--- config.mk ---
export PLATFORM = asap7
export DESIGN_NAME = conv_dispatch_scheduler
export DESIGN_NICKNAME = d
export VERILOG_FILES = /design/src/rtl/conv_dispatch_scheduler.sv
export SDC_FILE = /design/constraint.sdc
export NUM_CORES = 1
export LEC_CHECK = 0
export ABC_AREA = 0
export BUFFER_PORTS_ARGS = -buffer_cell BUFx2_ASAP7_75t_R
export CELL_PAD_IN_SITES_DETAIL_PLACEMENT = 0
export CELL_PAD_IN_SITES_GLOBAL_PLACEMENT = 2
export CORE_UTILIZATION = 31
export CORNER = TC
export DETAILED_ROUTE_END_ITERATION = 8
export PLACE_DENSITY = 0.86
export SYNTH_ARGS = -nofsm -noshare
export SYNTH_HDL_FRONTEND = slang
export SYNTH_SLANG_ARGS = --single-unit
--- constraint.sdc ---
# times in ps, capacitances in fF
create_clock -name clk -period 282 [get_ports clk]
set_clock_uncertainty 15 [all_clocks]
set_input_delay 28.2 -clock clk [delete_from_list [all_inputs] [get_ports clk]]
set_output_delay 28.2 -clock clk [all_outputs]
set_load 1 [all_outputs]
--- src/rtl/conv_dispatch_scheduler.sv ---
// Convolution layer dispatcher. It reads filter and ifmap words from a local
// buffer, wraps each word in a NoC packet for one PE, and tracks PE
// completion acks between timesteps.
//
//   state      | meaning
//   -----------+-------------------------------------------------------------
//   S_IDLE     | waiting for start_i; timestep_o holds its last value
//   S_RD       | one-cycle buffer read for the current node/phase
//   S_SEND     | packet presented to the router until pkt_ready_i
//   S_WAIT_ACK | all ifmaps of the timestep issued; waiting for pending == 0
//   S_NEXT     | advance the timestep, or finish the layer
module conv_dispatch_scheduler #(
  parameter int          WIDTH     = 53,
  parameter logic [15:0] PE_MASK   = 16'b1110_1111_1111_0111,
  parameter int          TIMESTEPS = 10
) (
  input  logic             clk,
  input  logic             rst,
  input  logic             start_i,
  input  logic             abort_i,
  output logic             mem_rd_o,
  output logic [7:0]       mem_addr_o,
  input  logic [WIDTH-7:0] mem_rdata_i,
  output logic             pkt_valid_o,
  input  logic             pkt_ready_i,
  output logic [WIDTH-1:0] pkt_o,
  input  logic             ack_valid_i,
  input  logic [3:0]       ack_node_i,
  output logic             busy_o,
  output logic             done_o,
  output logic             err_o,
  output logic [3:0]       timestep_o
);

  typedef enum logic [2:0] {
    S_IDLE     = 3'd0,
    S_RD       = 3'd1,
    S_SEND     = 3'd2,
    S_WAIT_ACK = 3'd3,
    S_NEXT     = 3'd4
  } state_t;

  localparam logic [3:0] LAST_TS = 4'(TIMESTEPS - 1);

  // Lowest enabled node: where every phase starts.
  function automatic logic [3:0] f_first_node();
    logic [3:0] res;
    res = 4'd0;
    for (int i = 15; i >= 0; i--) begin
      if (PE_MASK[i]) res = 4'(i);
    end
    return res;
  endfunction

  // Next enabled node strictly above cur; disabled nodes are jumped over.
  function automatic logic [3:0] f_next_node(input logic [3:0] cur);
    logic [3:0] res;
    res = cur;
    for (int i = 15; i >= 0; i--) begin
      if (PE_MASK[i] && (i > int'(cur))) res = 4'(i);
    end
    return res;
  endfunction

  function automatic logic f_has_next(input logic [3:0] cur);
    logic res;
    res = 1'b0;
    for (int i = 0; i < 16; i++) begin
      if (PE_MASK[i] && (i > int'(cur))) res = 1'b1;
    end
    return res;
  endfunction

  localparam logic [3:0] FIRST_NODE = f_first_node();

  state_t           r_state;
  logic [3:0]       r_node;
  logic             r_filter;
  logic [3:0]       r_timestep;
  logic             r_busy;
  logic             r_done;
  logic             r_err;
  logic [15:0]      r_pending;
  logic             r_send_first;
  logic [WIDTH-1:0] r_pkt;

  state_t           w_state_nxt;
  logic [3:0]       w_node_nxt;
  logic             w_filter_nxt;
  logic [3:0]       w_ts_nxt;
  logic             w_busy_nxt;
  logic             w_done_nxt;
  logic             w_load_pend;
  logic             w_start_acc;
  logic             w_has_next;
  logic [3:0]       w_next_node;
  logic [15:0]      w_pend_base;
  logic [15:0]      w_pend_nxt;
  logic             w_ack_hit;
  logic             w_err_set;
  logic [WIDTH-1:0] w_pkt_live;

  assign w_has_next  = f_has_next(r_node);
  assign w_next_node = f_next_node(r_node);

  // Next-state and sequencing decisions; abort overrides everything but rst.
  always_comb begin
    w_state_nxt  = r_state;
    w_node_nxt   = r_node;
    w_filter_nxt = r_filter;
    w_ts_nxt     = r_timestep;
    w_busy_nxt   = r_busy;
    w_done_nxt   = 1'b0;
    w_load_pend  = 1'b0;
    w_start_acc  = 1'b0;
    case (r_state)
      S_IDLE: begin
        if (start_i) begin
          w_start_acc  = 1'b1;
          w_state_nxt  = S_RD;
          w_node_nxt   = FIRST_NODE;
          w_filter_nxt = 1'b1;
          w_ts_nxt     = 4'd0;
          w_busy_nxt   = 1'b1;
        end
      end
      S_RD: w_state_nxt = S_SEND;
      S_SEND: begin
        if (pkt_ready_i) begin
          if (w_has_next) begin
            w_node_nxt  = w_next_node;
            w_state_nxt = S_RD;
          end else if (r_filter) begin
            // filters done: the first ifmap read of timestep 0 arms pending
            w_filter_nxt = 1'b0;
            w_node_nxt   = FIRST_NODE;
            w_state_nxt  = S_RD;
            w_load_pend  = 1'b1;
          end else begin
            w_state_nxt = S_WAIT_ACK;
          end
        end
      end
      S_WAIT_ACK: begin
        if (r_pending == 16'd0) w_state_nxt = S_NEXT;
      end
      S_NEXT: begin
        if (r_timestep < LAST_TS) begin
          w_ts_nxt     = r_timestep + 4'd1;
          w_node_nxt   = FIRST_NODE;
          w_filter_nxt = 1'b0;
          w_state_nxt  = S_RD;
          w_load_pend  = 1'b1;
        end else begin
          w_done_nxt  = 1'b1;
          w_busy_nxt  = 1'b0;
          w_state_nxt = S_IDLE;
        end
      end
      default: w_state_nxt = S_IDLE;
    endcase
    if (abort_i) begin
      w_state_nxt = S_IDLE;
      w_busy_nxt  = 1'b0;
      w_done_nxt  = 1'b0;
      w_load_pend = 1'b0;
      w_start_acc = 1'b0;
    end
  end

  // Ack bookkeeping: an ack landing on the load cycle is applied to the
  // freshly loaded mask, so it clears its bit instead of flagging an error.
  always_comb begin
    w_pend_base = w_load_pend ? PE_MASK : r_pending;
    w_ack_hit   = ack_valid_i && w_pend_base[ack_node_i];
    w_err_set   = ack_valid_i && !abort_i && !w_pend_base[ack_node_i];
    w_pend_nxt  = w_pend_base;
    if (w_ack_hit) w_pend_nxt = w_pend_base & ~(16'd1 << ack_node_i);
    if (abort_i) w_pend_nxt = 16'd0;
  end

  // Buffer data arrives in the first SEND cycle; it is shown directly then and
  // held in r_pkt for the rest of a stalled handshake.
  assign w_pkt_live = {(r_filter ? 2'b01 : 2'b10), r_node, mem_rdata_i};

  // State and datapath registers.
  always_ff @(posedge clk) begin
    if (rst) begin
      r_state      <= S_IDLE;
      r_node       <= 4'd0;
      r_filter     <= 1'b0;
      r_timestep   <= 4'd0;
      r_busy       <= 1'b0;
      r_done       <= 1'b0;
      r_err        <= 1'b0;
      r_pending    <= 16'd0;
      r_send_first <= 1'b0;
      r_pkt        <= '0;
    end else begin
      r_state      <= w_state_nxt;
      r_node       <= w_node_nxt;
      r_filter     <= w_filter_nxt;
      r_timestep   <= w_ts_nxt;
      r_busy       <= w_busy_nxt;
      r_done       <= w_done_nxt;
      r_pending    <= w_pend_nxt;
      r_send_first <= (r_state == S_RD) && (w_state_nxt == S_SEND);
      if (r_send_first) r_pkt <= w_pkt_live;
      if (w_err_set) r_err <= 1'b1;
      else if (w_start_acc) r_err <= 1'b0;
    end
  end

  assign mem_rd_o    = (r_state == S_RD);
  assign mem_addr_o  = !mem_rd_o ? 8'h00 :
                       (r_filter ? {4'hF, r_node} : {r_timestep, r_node});
  assign pkt_valid_o = (r_state == S_SEND);
  assign pkt_o       = r_send_first ? w_pkt_live : r_pkt;
  assign busy_o      = r_busy;
  assign done_o      = r_done;
  assign err_o       = r_err;
  assign timestep_o  = r_timestep;

endmodule
==> impl_metrics.ini <==
[min_path]
min_path_cells = 5
worstHoldEndpoint = r_pkt[6]$_SDFF_PP0_
hp-class = in -> reg
holdCritStartpoint = mem_rdata_i[6]

[pwr]
leakage_nw = 105
p_int_mw = 0.527
power.density_nw_per_um2 = 7760
swShare_pct = 24.8
net-switching-power_mw = 0.174
pwr-share-clk_pct = 31.2
irDropWorstVdd_mv = 2.83
seqPwrFrac_pct = 51.9
p_comb_share_pct = 16.9

[floorplanning]
die_height_um = 15.9
die_area_um2 = 252
ios = 127
core_um2 = 190
initial_utilization_pct = 31.3
fp.dieW_um = 15.9
num_rows = 51

[timing]
fmax_mhz = 3420
finalSetupViolCount = 56
slew_violations = 0
setup_ws_ps = -10.0
holdWs_ps = 3.23
hold_viol = 0
timing.final.crit_period_ps = 292
fin_tns_setup_ps = -210
rsz0062_at_grt = yes
worst_pin_slew_ps = 82.1
slew_headroom_pct = 74.3
fin_crit_sh_pct = 104

[route]
drt-pass1-iter-count = 3
ant_nets = 0
remaining_drc_errors = 0
dr_wl_m3_um = 690
drt-m2-wl_um = 576
vias_per_cell = 6.24
via_count = 5024
wl_m4_um = 162
drt_iter0_markers = 113
post_drt_wl_per_cell_um = 1.85
drt-total-wl_um = 1490

[setup_path]
ff2ff_path_depth = 7
crit_type = reg -> reg
critical_path.endpoint_type = register
worstPathArrival_ps = 341
r2r_end = err_o$_SDFFE_PP0P_
critPathMaxFanout = 6
cp-start-kind = register
slowest_stage = DFFHQNx1
worstPathCellList = BUFx3 > AND2x4 > AND3x1 > AOI22x1 > AO21x2 > OA211x2 > OR3x1
critPathMaxStageDelay_ps = 62
worst-path-buf-inv = 1
critPathTopFamily = compound AO/OA/AOI/OAI gates
r2r-start = r_state[2]$_SDFF_PP0_
rrSetupSlack_ps = -10
cp_data_required_time_ps = 331

[cells_and_area]
syn_to_final_growth_pct = 51.4
fin_area_um2 = 90.3
seq_area_um2 = 24.8
finalNetCount = 756
postLayoutCoreUtil_pct = 47.4
multi_input_area_um2 = 34.7
layout-drive-gt1-share_pct = 64.4
n_fill_cell = 869
n_antenna_cell = 0

[cts]
htree_levels = 3
worstSkewPairLatency_ps = 65
clkTransAtPathRegs_ps = 26
cts_tree = built
root_buffer = BUFx4
cts.sinks = 85
cts.path.max_buffers = 2
cts_made_buffers = 9

[yosys]
syn_nets = 497
synth_cell_types = 32
synth_top_area_share_pct = 41.6
synth_area_um2 = 59.6
seq_area_frac_synth_pct = 41.6
synth_area_leaders = DFFHQNx1 (42%), AND2x2 (11%), OAI21x1 (9.8%), NAND2x1 (8.4%), AOI221x1 (4.8%)
synth_top_area_cell = DFFHQNx1
synthCells = 440
ys_warn_count = 1
syn_avg_cell_area_um2 = 0.136
ys_ff_latch = 85

[outcome]
violations = negative setup slack
outcome = complete, but fails checks

[global_routing]
grt_util_m3_pct = 13.7
top_usage_layer = M2
m4_usage_pct = 2.23
grt-ovfl-total = 0
gr-usage-all-layers_pct = 7.05
grt_first_pass_wirelength_um = 2280
gr-usage-m2_pct = 16.2
grt_max_degree = 41
grt_pass1_vias = 4807

[placed_design]
place_congestion = 0.526
placed_area_um2 = 73.0
hpwlAfterDp_um = 1000
port_buffers = 126

[job]
maxCapViolations = 0
## power by group through the flow
stage	sequential [mW]	combinational [mW]	clock, mW
2_1_floorplan	0.379	0.0507	0
3_3_place_gp	0.379	0.0812	0
3_5_place_dp	0.379	0.0815	0
4_1_cts	0.364	0.110	0.224
5_1_grt	0.364	0.123	0.235
6_report	0.364	0.118	0.219
## synth_stat cells
library cell,count
DFFHQNx1,85
AND2x2,74
NAND2x1,57
OAI21x1,50
BUFx2,26
INVx1,25
NOR2x1,16
OA21x2,15
AOI221x1,14
AND4x1,12
AO21x1,11
AND3x1,10
AOI21x1,7
OA211x2,5
OR3x1,4
OR4x1,4
AND5x1,2
AO221x1,2
AO222x2,2
AO22x1,2
AO31x2,2
AOI211x1,2
AOI22x1,2
NOR3x1,2
OR2x2,2
AO21x2,1
AO32x1,1
BUFx3,1
BUFx6f,1
INVx2,1
NAND3x1,1
NOR2x2,1
## layer usage
metal  vias to the layer above  part of all wire, %
M3                         289                   46
M7                           -                    0
M2                        2658                   39
M1                        2009                    -
M4                          68                   11
M5                           0                  4.3
M6                           0                    0
## registers in the layout, indices dropped and copies added, names as in the netlist
name          flops
r_pkt            53
busy_o            1
r_send_first      1
r_node            4
done_o            1
timestep_o        4
r_filter          1
r_pending        16
err_o             1
r_state           3
## tightest hold or removal path, delay by kind of cell
family | cells | cell delay (ps)
buffers and inverters | 2 | 34
and+or+nand+nor | 2 | 29
AOI/OAI and AO/OA | 1 | 8
## cell families after synthesis
| family | synth area share (%) |
|---|---|
| buffers and inverters | 5.50 |
| AO/OA/AOI/OAI | 24.8 |
| AND/OR/NAND/NOR | 28.1 |
| flip-flops | 41.6 |
## what timing repair did
| item | in CTS | in global routing |
|---|---|---|
| resized for setup | 98 | 58 |
| endpoints found under the hold margin | 55 | 5 |
| setup buffers | 19 | 13 |
| pin swaps | 19 | 43 |
| gates cloned | 11 | 2 |
| hold buffers | 70 | 4 |
| endpoints found under the setup margin | 65 | 79 |
## area by class of cell
class / instances / area share [%]
multi-input combinational: 301 / 38.5
sequential: 85 / 27.5
timing repair buffer: 274 / 27.2
tap: 102 / 3.30
clock buffer: 15 / 1.84
inverter: 26 / 1.49
timing repair inverter: 2 / 0.291
## how the worst max path moves through the flow
stage                             from  slack, ps  depth (start not counted)                 endpoint
4_1_cts        r_send_first$_SDFF_PP0_         -7                          6                pkt_o[46]
6_report         r_state[2]$_SDFF_PP0_        -10                          7       err_o$_SDFFE_PP0P_
2_1_floorplan    r_state[2]$_SDFF_PP0_        -17                          7   r_node[3]$_SDFFE_PP0P_
3_3_place_gp     r_state[0]$_SDFF_PP0_          1                          6       err_o$_SDFFE_PP0P_
5_1_grt          r_state[0]$_SDFF_PP0_        -19                          7  r_pending[1]$_SDFF_PP0_
3_5_place_dp     r_state[0]$_SDFF_PP0_         -2                          6       err_o$_SDFFE_PP0P_
## stage by stage
step,cells,power (mW),setup slack (ps)
after floorplan,440,0.430,-17.0
after global placement,672,0.461,1.37
after detailed placement,672,0.461,-2.28
after CTS,786,0.698,-7.17
after global routing,805,0.722,-19.0
final,805,0.701,-10.0
## cell usage in the layout (no fill, tap or decap), types with 11 or more instances in the layout
| cell | n |
|---|---|
| AOI221x1 | 14 |
| OA21x2 | 15 |
| AO21x1 | 11 |
| BUFx2 | 151 |
| INVx1 | 19 |
| BUFx3 | 102 |
| NOR2x1 | 13 |
| AND2x2 | 72 |
| OAI21x1 | 50 |
| DFFHQNx1 | 84 |
| NAND2x1 | 13 |
| NAND2x2 | 44 |
| BUFx6f | 12 |
No activity file was read; power rests on OpenSTA's default activity.
